==> src/rtl/led_frame_counter_if.sv <==
// Control/status bundle between the GRB LED state machine (master) and the
// frame position counter (slave).
interface led_frame_counter_if #(
  parameter int unsigned NUM_LEDS     = 300,
  parameter int unsigned BITS_PER_LED = 24
);
  localparam int unsigned TOTAL   = NUM_LEDS * BITS_PER_LED;
  localparam int unsigned COUNT_W = $clog2(TOTAL);
  localparam int unsigned LED_W   = $clog2(NUM_LEDS);
  localparam int unsigned BIT_W   = $clog2(BITS_PER_LED);

  logic               clear;
  logic               inc;
  logic               load;
  logic [LED_W-1:0]   load_led;
  logic [COUNT_W-1:0] count;
  logic [BIT_W-1:0]   bit_idx;
  logic [LED_W-1:0]   led_idx;
  logic               last_bit;
  logic               at_last;
  logic               frame_done;
  logic               overflow;

  modport master (
    output clear, inc, load, load_led,
    input  count, bit_idx, led_idx, last_bit, at_last, frame_done, overflow
  );

  modport slave (
    input  clear, inc, load, load_led,
    output count, bit_idx, led_idx, last_bit, at_last, frame_done, overflow
  );
endinterface

==> src/rtl/led_frame_counter.sv <==
// Bit/LED position counter for the GRB serial LED driver: flat bit count,
// bit-within-LED and LED index stepped together, frame-end pulse, sticky misuse flag.
module led_frame_counter #(
  parameter int unsigned NUM_LEDS     = 300,
  parameter int unsigned BITS_PER_LED = 24,
  parameter bit          WRAP         = 1'b1
) (
  input logic               clk,
  input logic               reset,
  led_frame_counter_if.slave bus
);
  localparam int unsigned TOTAL   = NUM_LEDS * BITS_PER_LED;
  localparam int unsigned COUNT_W = $clog2(TOTAL);
  localparam int unsigned LED_W   = $clog2(NUM_LEDS);
  localparam int unsigned BIT_W   = $clog2(BITS_PER_LED);

  localparam logic [COUNT_W-1:0] COUNT_LAST = COUNT_W'(TOTAL - 1);
  localparam logic [BIT_W-1:0]   BIT_LAST   = BIT_W'(BITS_PER_LED - 1);
  localparam logic [LED_W-1:0]   LED_LAST   = LED_W'(NUM_LEDS - 1);
  localparam logic [COUNT_W-1:0] BPL_C      = COUNT_W'(BITS_PER_LED);
  localparam logic [LED_W:0]     NUM_LEDS_C = (LED_W + 1)'(NUM_LEDS);

  typedef enum logic {RUN, HOLD} state_t;

  state_t             state_q;
  logic [COUNT_W-1:0] count_q;
  logic [BIT_W-1:0]   bit_q;
  logic [LED_W-1:0]   led_q;
  logic               frame_done_q;
  logic               overflow_q;

  logic               last_bit;
  logic               at_last;
  logic               load_ok;
  logic [COUNT_W-1:0] load_count;

  assign last_bit   = (bit_q == BIT_LAST);
  assign at_last    = (count_q == COUNT_LAST);
  // Extra MSB so a power-of-two NUM_LEDS still compares correctly.
  assign load_ok    = ({1'b0, bus.load_led} < NUM_LEDS_C);
  assign load_count = COUNT_W'(bus.load_led) * BPL_C;

  always_ff @(posedge clk) begin
    if (reset) begin
      state_q      <= RUN;
      count_q      <= '0;
      bit_q        <= '0;
      led_q        <= '0;
      frame_done_q <= 1'b0;
      overflow_q   <= 1'b0;
    end else begin
      frame_done_q <= 1'b0;
      if (bus.clear) begin
        state_q    <= RUN;
        count_q    <= '0;
        bit_q      <= '0;
        led_q      <= '0;
        overflow_q <= 1'b0;
      end else if (bus.load) begin
        if (load_ok) begin
          state_q <= RUN;
          count_q <= load_count;
          bit_q   <= '0;
          led_q   <= bus.load_led;
        end else begin
          overflow_q <= 1'b1;
        end
      end else if (bus.inc) begin
        if (state_q == HOLD) begin
          overflow_q <= 1'b1;
        end else if (at_last) begin
          frame_done_q <= 1'b1;
          if (WRAP) begin
            count_q <= '0;
            bit_q   <= '0;
            led_q   <= '0;
          end else begin
            // Park on the final bit; only clear or a valid load leaves HOLD.
            state_q <= HOLD;
            count_q <= COUNT_LAST;
            bit_q   <= BIT_LAST;
            led_q   <= LED_LAST;
          end
        end else begin
          count_q <= count_q + 1'b1;
          if (last_bit) begin
            bit_q <= '0;
            led_q <= led_q + 1'b1;
          end else begin
            bit_q <= bit_q + 1'b1;
          end
        end
      end
    end
  end

  assign bus.count      = count_q;
  assign bus.bit_idx    = bit_q;
  assign bus.led_idx    = led_q;
  assign bus.last_bit   = last_bit;
  assign bus.at_last    = at_last;
  assign bus.frame_done = frame_done_q;
  assign bus.overflow   = overflow_q;
endmodule

==> src/flat_wrapper.sv <==
// flat-port wrapper written by rule: the top's interface ports become plain ports
module led_frame_counter_flat 
#(
  parameter int unsigned NUM_LEDS     = 300,
  parameter int unsigned BITS_PER_LED = 24,
  parameter bit          WRAP         = 1'b1
)
  (clk, reset, bus_clear, bus_inc, bus_load, bus_load_led, bus_count, bus_bit_idx, bus_led_idx, bus_last_bit, bus_at_last, bus_frame_done, bus_overflow);
  led_frame_counter_if #(.NUM_LEDS(NUM_LEDS), .BITS_PER_LED(BITS_PER_LED)) bus_i ();
  input logic clk;
  input logic reset;
  input wire logic [$bits(bus_i.clear)-1:0] bus_clear;
  input wire logic [$bits(bus_i.inc)-1:0] bus_inc;
  input wire logic [$bits(bus_i.load)-1:0] bus_load;
  input wire logic [$bits(bus_i.load_led)-1:0] bus_load_led;
  output wire logic [$bits(bus_i.count)-1:0] bus_count;
  output wire logic [$bits(bus_i.bit_idx)-1:0] bus_bit_idx;
  output wire logic [$bits(bus_i.led_idx)-1:0] bus_led_idx;
  output wire logic [$bits(bus_i.last_bit)-1:0] bus_last_bit;
  output wire logic [$bits(bus_i.at_last)-1:0] bus_at_last;
  output wire logic [$bits(bus_i.frame_done)-1:0] bus_frame_done;
  output wire logic [$bits(bus_i.overflow)-1:0] bus_overflow;
  assign bus_i.clear = bus_clear;
  assign bus_i.inc = bus_inc;
  assign bus_i.load = bus_load;
  assign bus_i.load_led = bus_load_led;
  assign bus_count = bus_i.count;
  assign bus_bit_idx = bus_i.bit_idx;
  assign bus_led_idx = bus_i.led_idx;
  assign bus_last_bit = bus_i.last_bit;
  assign bus_at_last = bus_i.at_last;
  assign bus_frame_done = bus_i.frame_done;
  assign bus_overflow = bus_i.overflow;
  led_frame_counter #(.NUM_LEDS(NUM_LEDS), .BITS_PER_LED(BITS_PER_LED), .WRAP(WRAP)) u_core (.clk(clk), .reset(reset), .bus(bus_i));
endmodule
==> config.mk <==
export PLATFORM = ihp-sg13g2
export DESIGN_NAME = led_frame_counter_flat
export DESIGN_NICKNAME = d
export VERILOG_FILES = /design/src/rtl/led_frame_counter_if.sv /design/src/rtl/led_frame_counter.sv /design/src/flat_wrapper.sv
export SDC_FILE = /design/constraint.sdc
export NUM_CORES = 1
export LEC_CHECK = 0
export BUFFER_PORTS_ARGS = -buffer_cell sg13g2_buf_2
export CAP_MARGIN = 40
export CORE_MARGIN = 20
export CORE_UTILIZATION = 55
export DETAILED_ROUTE_END_ITERATION = 10
export PLACE_DENSITY = 0.8
export SYNTH_ARGS = -nofsm -noshare
export SYNTH_HDL_FRONTEND = slang
export SYNTH_SLANG_ARGS = --single-unit
==> constraint.sdc <==
create_clock -name clk -period 1.3 [get_ports clk]
set_input_delay 0.13 -clock clk [delete_from_list [all_inputs] [get_ports clk]]
set_output_delay 0.13 -clock clk [all_outputs]
set_load 0.03 [all_outputs]
==> ihp-sg13g2_excerpts/config.mk <==
# Some lines of ihp-sg13g2/config.mk
# The design's config.mk overrides what is set with ?=.
export DONT_USE_CELLS += \
sg13g2_lgcp_1 \
sg13g2_sighold \
sg13g2_slgcp_1 \
sg13g2_dfrbp_2
export CORE_MARGIN ?= 17.5
export PLACE_DENSITY ?= 0.65
export MIN_ROUTING_LAYER    ?= Metal2
export MAX_ROUTING_LAYER    ?= Metal5
==> ihp-sg13g2_excerpts/tech.lef <==
# Some lines of ihp-sg13g2/lef/sg13g2_tech.lef
LAYER Metal1
  TYPE ROUTING ;
  DIRECTION HORIZONTAL ;
  PITCH 0.42 ;
  WIDTH 0.16 ;
END Metal1
LAYER Metal2
  TYPE ROUTING ;
  DIRECTION VERTICAL ;
  PITCH 0.48 ;
  WIDTH 0.20 ;
END Metal2
LAYER Metal3
  TYPE ROUTING ;
  DIRECTION HORIZONTAL ;
  PITCH 0.42 ;
  WIDTH 0.20 ;
END Metal3
LAYER Metal4
  TYPE ROUTING ;
  DIRECTION VERTICAL ;
  PITCH 0.48 ;
  WIDTH 0.20 ;
END Metal4
LAYER Metal5
  TYPE ROUTING ;
  DIRECTION HORIZONTAL ;
  PITCH 0.42 ;
  WIDTH 0.20 ;
END Metal5
# Some lines of ihp-sg13g2/lef/sg13g2_stdcell.lef
SITE CoreSite
  CLASS CORE ;
  SIZE 0.48 BY 3.78 ;
END CoreSite
==> ihp-sg13g2_excerpts/setRC.tcl <==
# Some lines of ihp-sg13g2/setRC.tcl
# Resistance in kohm and capacitance in pF, per um of wire. Final timing uses extracted values instead.
set_layer_rc -layer Metal2 -resistance 2.53519E-03 -capacitance 1.69121E-04
set_layer_rc -layer Metal3 -resistance 1.54329E-03 -capacitance 1.82832E-04
set_layer_rc -layer Metal4 -resistance 6.31424E-04 -capacitance 1.66454E-04
set_layer_rc -layer Metal5 -resistance 6.84051E-04 -capacitance 8.57431E-05
set_wire_rc -signal -resistance 2.07259E-03 -capacitance 1.73072E-04
set_wire_rc -clock -resistance 2.48603E-03 -capacitance 1.44812E-04
==> ihp-sg13g2_excerpts/cells.lib <==
/* An excerpt, not the whole library; the values are those that the flow read. It holds, for a
   selection of cell families, the type with the most instances after synthesis of the first run. It
   also covers part of the worst setup path after synthesis of the first run. Delay tables are given
   for some arcs of that path, cut to the rows and columns near its slews and loads. Where several
   tables fit an arc's edges, the slowest sets its delay; tables that set no delay on this path are
   left out. Other cells, attributes and tables are omitted. */
/* ihp-sg13g2/lib/sg13g2_stdcell_typ_1p20V_25C.lib */
library (sg13g2_stdcell_typ_1p20V_25C) {
  delay_model : table_lookup;
  capacitive_load_unit (1,pf);
  leakage_power_unit : "1pW";
  time_unit : "1ns";
  voltage_unit : "1V";
  nom_temperature : 25;
  nom_voltage : 1.2;
  operating_conditions (sg13g2_stdcell_typ_1p20V_25C) {
    process : 1;
    temperature : 25;
    voltage : 1.2;
  }
  lu_table_template (TIMING_DELAY_7x7ds1) {
    variable_1 : input_net_transition;
    variable_2 : total_output_net_capacitance;
  }
  cell (sg13g2_a21o_2) {
    area : 14.5152;
    pin (X) {
      direction : "output";
      function : "((A1*A2)+B1)";
      timing () {
        related_pin : "A1";
        timing_sense : positive_unate;
        timing_type : combinational;
        when : "!B1";
        cell_rise (TIMING_DELAY_7x7ds1) {
          index_1 ("0.0186, 0.0966");
          index_2 ("0.001, 0.0468");
          values ( \
            "0.086373, 0.163742", \
            "0.124011, 0.201969" \
          );
        }
      }
    }
    pin (A1) {
      direction : "input";
      capacitance : 0.00289873;
    }
    pin (A2) {
      direction : "input";
      capacitance : 0.00289238;
    }
    pin (B1) {
      direction : "input";
      capacitance : 0.00274853;
    }
  }
  cell (sg13g2_a21oi_1) {
    area : 9.072;
    cell_leakage_power : 114.477;
    pin (Y) {
      direction : "output";
      function : "!((A1*A2)+B1)";
    }
    pin (A1) {
      direction : "input";
      capacitance : 0.00301392;
    }
    pin (A2) {
      direction : "input";
      capacitance : 0.00304949;
    }
    pin (B1) {
      direction : "input";
      capacitance : 0.00287829;
    }
  }
  cell (sg13g2_and3_2) {
    area : 12.7008;
    pin (X) {
      direction : "output";
      function : "(A*B*C)";
      timing () {
        related_pin : "A";
        timing_sense : positive_unate;
        timing_type : combinational;
        cell_rise (TIMING_DELAY_7x7ds1) {
          index_1 ("0.174, 0.3294");
          index_2 ("0.001, 0.0468");
          values ( \
            "0.174149, 0.264959", \
            "0.216116, 0.310675" \
          );
        }
      }
    }
    pin (A) {
      direction : "input";
      capacitance : 0.00255446;
    }
    pin (B) {
      direction : "input";
      capacitance : 0.00252396;
    }
    pin (C) {
      direction : "input";
      capacitance : 0.00252784;
    }
  }
  cell (sg13g2_buf_4) {
    area : 14.5152;
    pin (X) {
      direction : "output";
      function : "A";
      timing () {
        related_pin : "A";
        timing_sense : positive_unate;
        timing_type : combinational;
        cell_fall (TIMING_DELAY_7x7ds1) {
          index_1 ("0.0966, 0.174, 0.3294");
          index_2 ("0.001, 0.0936, 0.156");
          values ( \
            "0.0998451, 0.165055, 0.200625", \
            "0.124525, 0.191821, 0.227359", \
            "0.159644, 0.231784, 0.267445" \
          );
        }
      }
    }
    pin (A) {
      direction : "input";
      capacitance : 0.00370215;
    }
  }
  cell (sg13g2_dfrbpq_1) {
    area : 48.9888;
    cell_leakage_power : 510.516;
    pin (Q) {
      direction : "output";
      function : "IQ";
      timing () {
        related_pin : "CLK";
        timing_sense : non_unate;
        timing_type : rising_edge;
        cell_rise (TIMING_DELAY_7x7ds1) {
          index_1 ("0.0186, 0.0966");
          index_2 ("0.0234, 0.039, 0.0648");
          values ( \
            "0.221556, 0.264872, 0.336742", \
            "0.259702, 0.303134, 0.374646" \
          );
        }
      }
    }
    pin (CLK) {
      direction : "input";
      capacitance : 0.00276968;
    }
    pin (D) {
      direction : "input";
      capacitance : 0.00141962;
    }
    pin (RESET_B) {
      direction : "input";
      capacitance : 0.00508666;
    }
    ff (IQ,IQN) {
      clear : "RESET_B'";
      clocked_on : "CLK";
      next_state : "D";
    }
  }
  cell (sg13g2_nand2_1) {
    area : 7.2576;
    cell_leakage_power : 81.2456;
    pin (Y) {
      direction : "output";
      function : "!(A*B)";
    }
    pin (A) {
      direction : "input";
      capacitance : 0.00288593;
    }
    pin (B) {
      direction : "input";
      capacitance : 0.00297812;
    }
  }
  cell (sg13g2_nor2_1) {
    area : 7.2576;
    cell_leakage_power : 82.9235;
    pin (Y) {
      direction : "output";
      function : "!(A+B)";
    }
    pin (A) {
      direction : "input";
      capacitance : 0.00304068;
    }
    pin (B) {
      direction : "input";
      capacitance : 0.00291906;
    }
  }
  cell (sg13g2_nor2b_1) {
    area : 9.072;
    pin (Y) {
      direction : "output";
      function : "!(A+!B_N)";
      timing () {
        related_pin : "B_N";
        timing_sense : positive_unate;
        timing_type : combinational;
        cell_fall (TIMING_DELAY_7x7ds1) {
          index_1 ("0.0186, 0.0966");
          index_2 ("0.001, 0.0234, 0.039");
          values ( \
            "0.0589287, 0.112919, 0.147915", \
            "0.0923238, 0.147495, 0.182569" \
          );
        }
      }
    }
    pin (A) {
      direction : "input";
      capacitance : 0.00292348;
    }
    pin (B_N) {
      direction : "input";
      capacitance : 0.00226593;
    }
  }
  cell (sg13g2_o21ai_1) {
    area : 9.072;
    cell_leakage_power : 126.64;
    pin (Y) {
      direction : "output";
      function : "!((A1+A2)*B1)";
      timing () {
        related_pin : "A2";
        timing_sense : negative_unate;
        timing_type : combinational;
        cell_fall (TIMING_DELAY_7x7ds1) {
          index_1 ("0.0186, 0.0966, 0.174");
          index_2 ("0.001, 0.0234");
          values ( \
            "0.0393224, 0.133673", \
            "0.0625656, 0.168741", \
            "0.0752713, 0.197652" \
          );
        }
      }
    }
    pin (A1) {
      direction : "input";
      capacitance : 0.00337155;
    }
    pin (A2) {
      direction : "input";
      capacitance : 0.0033406;
    }
    pin (B1) {
      direction : "input";
      capacitance : 0.00320963;
    }
  }
}
# Word level (Yosys, flattened, before mapping)
# Index checks and enable logic that the tools add are counted.
totals:
  register_bits: 29
  latchBits: 0
  ramBits: 0
  romBits: 0
  inputBits: 14
  mem_count: 0
classes:
  add_sub_neg: 3
  mul: 1
  div_mod_pow: 0
  n_lt_le_gt_ge: 1
  n_eq_ne: 4
  n_shift: 0
  n_mux: 17
  n_bitwise: 1
  reduce_logical: 7
op_table:
  columns: ["operator", "count"]
  rows:
  - ["$mux W13", 4]
  - ["$mux W9", 5]
  - ["$mux W5", 5]
  - ["$add A13 B1 Y13 const B", 1]
  - ["$eq A13 B13 Y1 const B", 1]
  - ["$mul A9 B2 Y10 const B", 1]
  - ["$add A9 B1 Y9 const B", 1]
  - ["$lt A9 B9 Y1 const B", 1]
  - ["$reduce_and A3 Y1", 2]
  - ["$add A5 B1 Y5 const B", 1]
  - ["$eq A5 B5 Y1 const B", 1]
  - ["$reduce_or A4 Y1", 1]
  - ["$mux W1", 3]
  - ["$reduce_bool A3 Y1", 1]
  - ["$ne A2 B1 Y1 const B", 1]
  - ["$ne A2 B2 Y1 const B", 1]
  - ["$reduce_and A2 Y1", 1]
  - ["$reduce_bool A2 Y1", 1]
  - ["$reduce_or A2 Y1", 1]
  - ["$not A1 Y1", 1]

# Depth between registers and ports, before layout
# Gate-level depths: netlist of the first run.
depth:
  word_depth: 5
  depth_mapped: 8
  mapped_depth_nobuf: 6

# Worst setup path before layout of the first run
# Ideal clock, no wire load.
synth_timing:
  path_kind: "register to register"
  start: "register u_core.count_q[0], in the netlist u_core.bus.count[0]"
  end: "register u_core.led_q[4], in the netlist u_core.bus.led_idx[4]"
  t_arrival_ps: 1187
  required_ps: 1172
  slack_ps: -15
  path_stages_with_launch: 8
  path_buffers: 1
  cell_sequence: "dfrbpq_1 and3_2 and3_2 a21o_2 o21ai_1 buf_4 nor2b_1 nor3_2"
synth_between:
  elab_chain_cells: 4
  word_cells_on_any_way: 6
  classes_between: "eq/ne (1); mux (3); reduce/logical (2)"
synth_lines:
  columns: ["item", "line_no", "source"]
  rows:
  - ["from (decl)", "led_frame_counter.sv:26", "logic [COUNT_W-1:0] count_q;"]
  - ["from (signal assigned)", "led_frame_counter.sv:62", "count_q <= load_count;"]
  - ["from (signal assigned)", "led_frame_counter.sv:85", "count_q <= count_q + 1'b1;"]
  - ["$eq A13 B13 Y1 *", "led_frame_counter.sv:38", "assign at_last = (count_q == COUNT_LAST);"]
  - ["$mux W9", "led_frame_counter.sv:71", "end else if (at_last) begin"]
  - ["$mux W9", "led_frame_counter.sv:68", "end else if (bus.inc) begin"]
  - ["$mux W9", "led_frame_counter.sv:59", "end else if (bus.load) begin"]
  - ["to (signal assigned)", "led_frame_counter.sv:64", "led_q <= bus.load_led;"]
  - ["to (signal assigned)", "led_frame_counter.sv:88", "led_q <= led_q + 1'b1;"]
  - ["to (decl)", "led_frame_counter.sv:28", "logic [LED_W-1:0] led_q;"]
# Mark *: on every way between the ends. The rest lies on a longest branch, timed or not. The select of a mux whose other input is x is not followed.
# A chain may end at the register's enable or synchronous reset.

# Worst setup path after layout of the first run
layout_timing:
  start: "register u_core.led_q[3], in the netlist u_core.bus.led_idx[3]"
  end: "register u_core.led_q[8], in the netlist u_core.bus.led_idx[8]"
layout_between:
  elab_chain_cells: 5
layout_lines:
  columns: ["item", "line_no", "source"]
  rows:
  - ["$add A9 B1 Y9", "led_frame_counter.sv:88", null]
  - ["$mux W9", "led_frame_counter.sv:86", "if (last_bit) begin"]
  - ["$mux W9", "led_frame_counter.sv:71", null]
  - ["$mux W9", "led_frame_counter.sv:68", null]
  - ["$mux W9", "led_frame_counter.sv:59", null]
# No other way between the ends. The select of a mux whose other input is x is not followed.

# The excerpt's cells in the synthesized netlist of the first run
synth_cell_usage:
  columns: ["cell", "count", "total_area_um2"]
  rows:
  - ["dfrbpq_1", 29, 1420.7]
  - ["a21oi_1", 29, 263.1]
  - ["nor2_1", 26, 188.7]
  - ["o21ai_1", 25, 226.8]
  - ["nor2b_1", 14, 127.0]
  - ["nand2_1", 13, 94.3]
  - ["buf_4", 3, 43.5]
  - ["and3_2", 2, 25.4]
  - ["a21o_2", 1, 14.5]
  - ["other types (21)", 121, 1316.9]
  - ["all cells", 263, 3721.0]

# Cell delays on the worst setup path before layout of the first run
# Ideal clock, no wire load.
synth_launch:
  path_kind: "register to register"
  launch_clk_at_ns: 0.0000
synth_arcs:
  columns: ["cell", "pins", "edges", "input_slew_ns", "fanout", "load_cap_pF", "arc_delay_ns"]
  rows:
  - ["dfrbpq_1", "CLK to Q", "rise to rise", 0.0000, 9, 0.0537, 0.2968]
  - ["and3_2", "A to X", "rise to rise", 0.2247, 5, 0.0150, 0.2159]
  - ["and3_2", "C to X", "rise to rise", 0.0623, 6, 0.0175, 0.1738]
  - ["a21o_2", "A1 to X", "rise to rise", 0.0660, 4, 0.0122, 0.1282]
  - ["o21ai_1", "A2 to Y", "rise to fall", 0.0435, 4, 0.0110, 0.0905]
  - ["buf_4", "A to X", "fall to fall", 0.1156, 10, 0.0275, 0.1247]
  - ["nor2b_1", "B_N to Y", "fall to fall", 0.0387, 1, 0.0058, 0.0791]
  - ["nor3_2", "B to Y", "fall to rise", 0.0552, 1, 0.0014, 0.0780]
synth_capture:
  t_arrival_ns: 1.1871
  required_ns: 1.1716
  slack_ns: -0.0154

==> impl_metrics.toml, run 1 <==
[global_routing]
grt_pass1_wl_um = 12900
grt_pass1_vias = 2133
antenna_found_initial = 0
grt_usage = 0.0787
grt_max_degree = 9
grt.overflow.total = 0

[pwr]
combPwrFrac = 0.141
switchingPower_uw = 426
power_density_nw_per_um2 = 431
max-vdd-ir-drop_mv = 3.76
p_seq_frac = 0.604
switching_share = 0.207
leakage_nw = 128
intPower_mw = 1.63
power_frac_clock = 0.256
power_mw = 2.06

[clock_network]
path_clk_slew_ps = 40
cts_hold_buf = 0
insertion_delay_ps = 220
cts_root_buf = "buf_4"
cts_num_sinks = 29
clock_path_buffers = 2
cts_buffers = 9
htreeDepth = 3
cts_tree = "built"

[route]
wl_metal2_um = 4530
num_vias = 2185
routed_wirelength_um = 8310
drtPass1Iterations = 4
first_iter_violations = 119
wire_per_inst_um = 21.9
wl_metal3_um = 3590
metal4_length_um = 195
ant_nets = 0
post-route-drc-count = 0
vias_per_cell = 5.77

[synth]
synth_compound_area_frac = 0.224
postSynthCellCount = 263
ys_types = 30
synth_top_flop_cell = "dfrbpq_1"
synth_area_um2 = 3720
yosys.area.top_type = "dfrbpq_1"
ys_ff_latch = 29
yosys.area_share.xor_xnor = 0.0351
avgSynthCellArea_um2 = 14.1
synthTopCellsByArea = "dfrbpq_1 (38%), a21oi_1 (7.1%), o21ai_1 (6.1%), nor2_1 (5.1%), a221oi_1 (3.9%)"
synth_comb_area_leader = "simple AND/OR/NAND/NOR gates"
yosysWarnings = 1
synth_simple_gate_area_frac = 0.264
synthMuxAreaShare = 0.0293
ys_top_cells_by_count = "a21oi_1 (29), dfrbpq_1 (29), nor2_1 (26)"
yosysSeqAreaShare = 0.382
synth_top_area_share = 0.382

[layout]
antenna_cells = 0
finalNetCount = 389
drive_gt1_frac = 0.222
fin_area_um2 = 4770
area_growth_pct = 28.2
final-instance-count-excl-fill = 379

[sta]
setup_slack_ps = 69.9
worst-slew-pin-transition_ps = 206
drv_fanout = 0
finalSetupTns_ps = 0
clock_skew_ps = 8.38
finalHoldViolCount = 0
max_slew_margin = 0.918
slew_violations = 0
period_share = 0.946
min_period_ps = 1230
setup_viol = 0
rsz0062_at_grt = "true"
fmax_ghz = 0.813

[worst_setup_path]
cp.required_ps = 1390
arrival_ps = 1320
crit_fanout = 5
critPathKind = "reg -> reg"
cp-start-kind = "flip-flop"
crit_path_end_kind = "flip-flop"

[worst_hold_path]
min_path_type = "in -> reg"

[floorplanning]
rows = 21
core-area_um2 = 6520
pin_count = 45
die-area_um2 = 14900
fp.dieW_um = 122
initial_core_util = 0.571
die_h_um = 122
nWellTaps = 0

[placed_design]
dpl-instance-area_um2 = 4480
hpwl_um = 6500
portBuffers = 44
place_ws_ps = 5.15
dpl.cell_count = 361
place.gp.congestion = 0.502

[run_status]
status = "finished clean"

[run]
cap_violations = 0
-- through the flow --
stage | hold WS (ps) | util
after floorplan | 252 | -
after global placement | 279 | 0.688
after detailed placement | 287 | 0.688
after CTS | 136 | 0.714
after global routing | 135 | 0.732
final | 150 | 0.732
-- path summary, 6_finish.rpt --
path / startpoint / to / slack (ps) / cells after the start
worst max-delay path: u_core.bus.led_idx[3]$_SDFFE_PP0P_ / u_core.bus.led_idx[8]$_SDFFE_PP0P_ / 70 / 7
worst min register to register: u_core.bus.overflow$_SDFFE_PP0P_ / u_core.bus.overflow$_SDFFE_PP0P_ / 300 / 2
worst min-delay path: bus_inc / u_core.bus.frame_done$_SDFF_PP0_ / 150 / 3
worst max register to register: u_core.bus.led_idx[3]$_SDFFE_PP0P_ / u_core.bus.led_idx[8]$_SDFFE_PP0P_ / 70 / 7
-- area by class of cell --
type	instances	area (um2)
Clock inverter	3	16.3
Multi-Input combinational cell	205	2120
Sequential cell	29	1430
Tie cell	29	210
Inverter	10	54.4
Fill cell	351	1750
Clock buffer	12	152
Timing Repair Buffer	91	789
-- cell families (layout without fill, tap and decap cells) --
group           count (synthesis)  after routing
flops                          29             29
compound gates                 81             81
xor+xnor                        9              9
simple gates                  109            109
other cells                     1             29
buf+inv                        28            116
mux                             6              6
-- worst max-delay path: stages, from the launching register on --
cell and delay, ps:
dfrbpq_1 220, and4_1 210, and3_1 200, nand4_1 130, buf_1 110, nor4_2 90, a21oi_1 50, a21oi_1 80
-- power by group through the flow --
stage | Combinational, mW | Sequential [mW] | Clock [mW]
floorplan | 0.171 | 1.28 | 0
global placement | 0.273 | 1.25 | 0
detailed placement | 0.278 | 1.26 | 0
CTS | 0.279 | 1.24 | 0.528
global route | 0.318 | 1.24 | 0.573
finish | 0.289 | 1.24 | 0.526
-- cells in the final DEF (no fill, tap or decap) --
cell type,instances
nand2b_1,8
buf_4,11
nor2b_1,14
nor3_2,5
and2_1,7
a221oi_1,10
a21o_1,6
nand4_1,4
nor2_1,25
nand3_1,10
a21oi_2,1
or2_1,6
xor2_1,4
buf_1,37
and3_2,2
nor2_2,1
and3_1,1
buf_8,1
mux2_1,6
nor3_1,7
dfrbpq_1,26
a22oi_1,10
a21o_2,1
o21ai_1,25
a21oi_1,28
and4_1,2
inv_1,13
buf_2,54
dfrbpq_2,3
tiehi,29
nand2_2,1
nand2_1,12
nor4_2,4
xnor2_1,5
-- flip-flops by register name, summed over array words and instances, names as in the netlist --
signal                 flops
u_core.bus.count          13
u_core.bus.overflow        1
u_core.bus.bit_idx         5
u_core.bus.led_idx         9
u_core.bus.frame_done      1
-- repair_timing --
item / 4_1_cts / 5_1_grt
endpoints found under the setup margin: 4 / 17
resized for setup: 1 / 14
endpoints found under the hold margin: 0 / 0
pin swaps: 1 / 12
setup buffers: 0 / 3
-- metal layers --
metal,vias to the layer above,GRT usage,share of wire
Metal1,1157,-,-
Metal2,991,0.203,0.54
Metal3,37,0.121,0.43
Metal4,0,0,0.023
Metal5,-,0,0
(Power assumes the default switching activity.)
==> run 2, diff against run 1 <==
==> constraint.sdc (replaced) <==
create_clock -name clk -period 1.15 [get_ports clk]
set_input_delay 0.115 -clock clk [delete_from_list [all_inputs] [get_ports clk]]
set_output_delay 0.115 -clock clk [all_outputs]
set_load 0.03 [all_outputs]
==> run 2 against run 1 <==
Net effect:
- the flow now finishes with violations (setup timing)
- fmax shrank 0.28%
- via count grew 15%
- cell count rose by 12%
- sequential share of layout area shrank 2.7 points
- sequential cell count unchanged
- total power up 15%
- critical path depth is 1 higher
- wire length rose by 13%
- die area stayed put
- critical path type unchanged
- largest power group unchanged
==> impl_metrics.toml, run 2 (same netlist as run 1, synthesis figures left out) <==
[pwr]
power_density_nw_per_um2 = 448
leakage_nw = 113
p_seq_frac = 0.593
intPower_mw = 1.87
power_frac_clock = 0.251
combPwrFrac = 0.156
switchingPower_uw = 497
max-vdd-ir-drop_mv = 4.18
switching_share = 0.210

[clock_network]
cts_num_sinks = 29
cts_buffers = 9
insertion_delay_ps = 230
clock_path_buffers = 2
cts_hold_buf = 0
path_clk_slew_ps = 40
cts_tree = "built"
cts_root_buf = "buf_4"
htreeDepth = 3

[worst_setup_path]
cp-start-kind = "flip-flop"
cp.required_ps = 1250
rr_worst_depth = 8
reg2reg_slack_ps = -80
r2r_start = "u_core.bus.count[5]$_SDFFE_PP0P_"
critPathKind = "reg -> reg"
worstReg2RegEnd = "u_core.bus.led_idx[6]$_SDFFE_PP0P_"
arrival_ps = 1340
crit_path_end_kind = "flip-flop"
crit_fanout = 4

[sta]
clock_skew_ps = 9.46
worst-slew-pin-transition_ps = 223
max_slew_margin = 0.911
slew_violations = 0
rsz0062_at_grt = "true"
finalHoldViolCount = 0
setup_viol = 22
fmax_ghz = 0.811
setup_slack_ps = -83.6
min_period_ps = 1230
period_share = 1.07
drv_fanout = 0

[worst_hold_path]
holdPathStages = 3
min_path_type = "in -> reg"
hp-start = "bus_clear"
min_to = "u_core.bus.bit_idx[4]$_SDFFE_PP0P_"

[placed_design]
portBuffers = 44
hpwl_um = 6970
dpl-instance-area_um2 = 4720
place.gp.congestion = 0.513

[run]
cap_violations = 0

[global_routing]
grt_usage = 0.0866
antenna_found_initial = 0
grt.overflow.total = 0
grt_pass1_wl_um = 14200
grt_max_degree = 9
grt_pass1_vias = 2358

[route]
drtPass1Iterations = 4
post-route-drc-count = 0
vias_per_cell = 5.93
routed_wirelength_um = 9390
num_vias = 2516
wire_per_inst_um = 22.2
ant_nets = 0
first_iter_violations = 243

[layout]
post-route-util = 0.811
largest_reg_flops = 13
antenna_cells = 0
fin_area_um2 = 5280
finalNetCount = 434
area_growth_pct = 42.0
final_common_cell = "buf_1"
final_cell_mix = "buf_1 (74), buf_2 (54), tiehi (29), a21oi_1 (25), o21ai_1 (25)"
drive_gt1_frac = 0.250

[run_status]
status = "finished with violations"
violations = "setup timing"

[floorplanning]
fp.dieW_um = 122
rows = 21
pin_count = 45
core-area_um2 = 6520
nWellTaps = 0
die-area_um2 = 14900
die_h_um = 122
initial_core_util = 0.571
-- run 2: cell count changes in the layout (fill, tap and decap cells not counted), sizes merged --
cell  change
buf      +45
-- run 2: stage by stage --
| step | hold WS (ps) | cells | setup slack [ps] | TNS, ps | total power, mW |
|---|---|---|---|---|---|
| 2_1_floorplan | 237 | 291 | -96.5 | -695 | 1.64 |
| 3_3_place_gp | 286 | 387 | -49.6 | -415 | 1.75 |
| 3_5_place_dp | 298 | 387 | -69.7 | -699 | 1.75 |
| 4_1_cts | 132 | 415 | -35.4 | -278 | 2.35 |
| 5_1_grt | 140 | 424 | -185 | -2600 | 2.47 |
| 6_report | 151 | 424 | -83.6 | -812 | 2.37 |
-- run 2: critical path, stage by stage, from the launching register on --
cell      delay (ps)
dfrbpq_2         200
nor4_2           130
and4_1           170
a21o_2           120
o21ai_1          130
buf_1            100
buf_2             80
or2_1            110
a21oi_2           70
-- run 2: worst max-delay path by stage --
stage | start | to | slack (ps) | cells after the start
after floorplan | u_core.bus.bit_idx[0]$_SDFFE_PP0P_ | u_core.bus.led_idx[7]$_SDFFE_PP0P_ | -100 | 6
after global placement | u_core.bus.count[5]$_SDFFE_PP0P_ | u_core.bus.bit_idx[1]$_SDFFE_PP0P_ | -50 | 8
after detailed placement | u_core.bus.count[6]$_SDFFE_PP0P_ | u_core.bus.bit_idx[1]$_SDFFE_PP0P_ | -70 | 8
after CTS | u_core.bus.count[0]$_SDFFE_PP0P_ | u_core.bus.led_idx[1]$_SDFFE_PP0P_ | -40 | 7
after global routing | u_core.bus.count[5]$_SDFFE_PP0P_ | u_core.bus.led_idx[1]$_SDFFE_PP0P_ | -180 | 7
final | u_core.bus.count[5]$_SDFFE_PP0P_ | u_core.bus.led_idx[6]$_SDFFE_PP0P_ | -80 | 8
-- run 2: routing by layer --
| layer | part of all wire | up-vias | track usage | routed length, um |
|---|---|---|---|---|
| Metal1 | - | 1249 | - | - |
| Metal2 | 0.51 | 1111 | 0.230 | 4820 |
| Metal3 | 0.41 | 152 | 0.128 | 3820 |
| Metal4 | 0.079 | 4 | 0 | 745 |
| Metal5 | 0.0013 | - | 0 | 12 |
-- run 2: final cells by class --
class                           count  area (um2)
Clock buffer                       12         152
Clock inverter                      3        16.3
Sequential cell                    29        1440
Fill cell                         271        1230
Multi-Input combinational cell    205        2160
Timing Repair Buffer              136        1260
Inverter                           10        56.2
Tie cell                           29         210
-- run 2: power groups by stage --
stage | Sequential [mW] | Clock, mW | Combinational, mW
2_1_floorplan | 1.45 | 0 | 0.195
3_3_place_gp | 1.42 | 0 | 0.327
3_5_place_dp | 1.42 | 0 | 0.333
4_1_cts | 1.40 | 0.608 | 0.340
5_1_grt | 1.40 | 0.661 | 0.400
6_report | 1.40 | 0.594 | 0.368
-- run 2: what timing repair did --
item                                    in CTS  in global routing
hold endpoints to repair                     0                  0
endpoints found under the setup margin      18                 25
pin swaps                                   10                 24
setup buffers                               13                 13
resized for setup                           14                 24
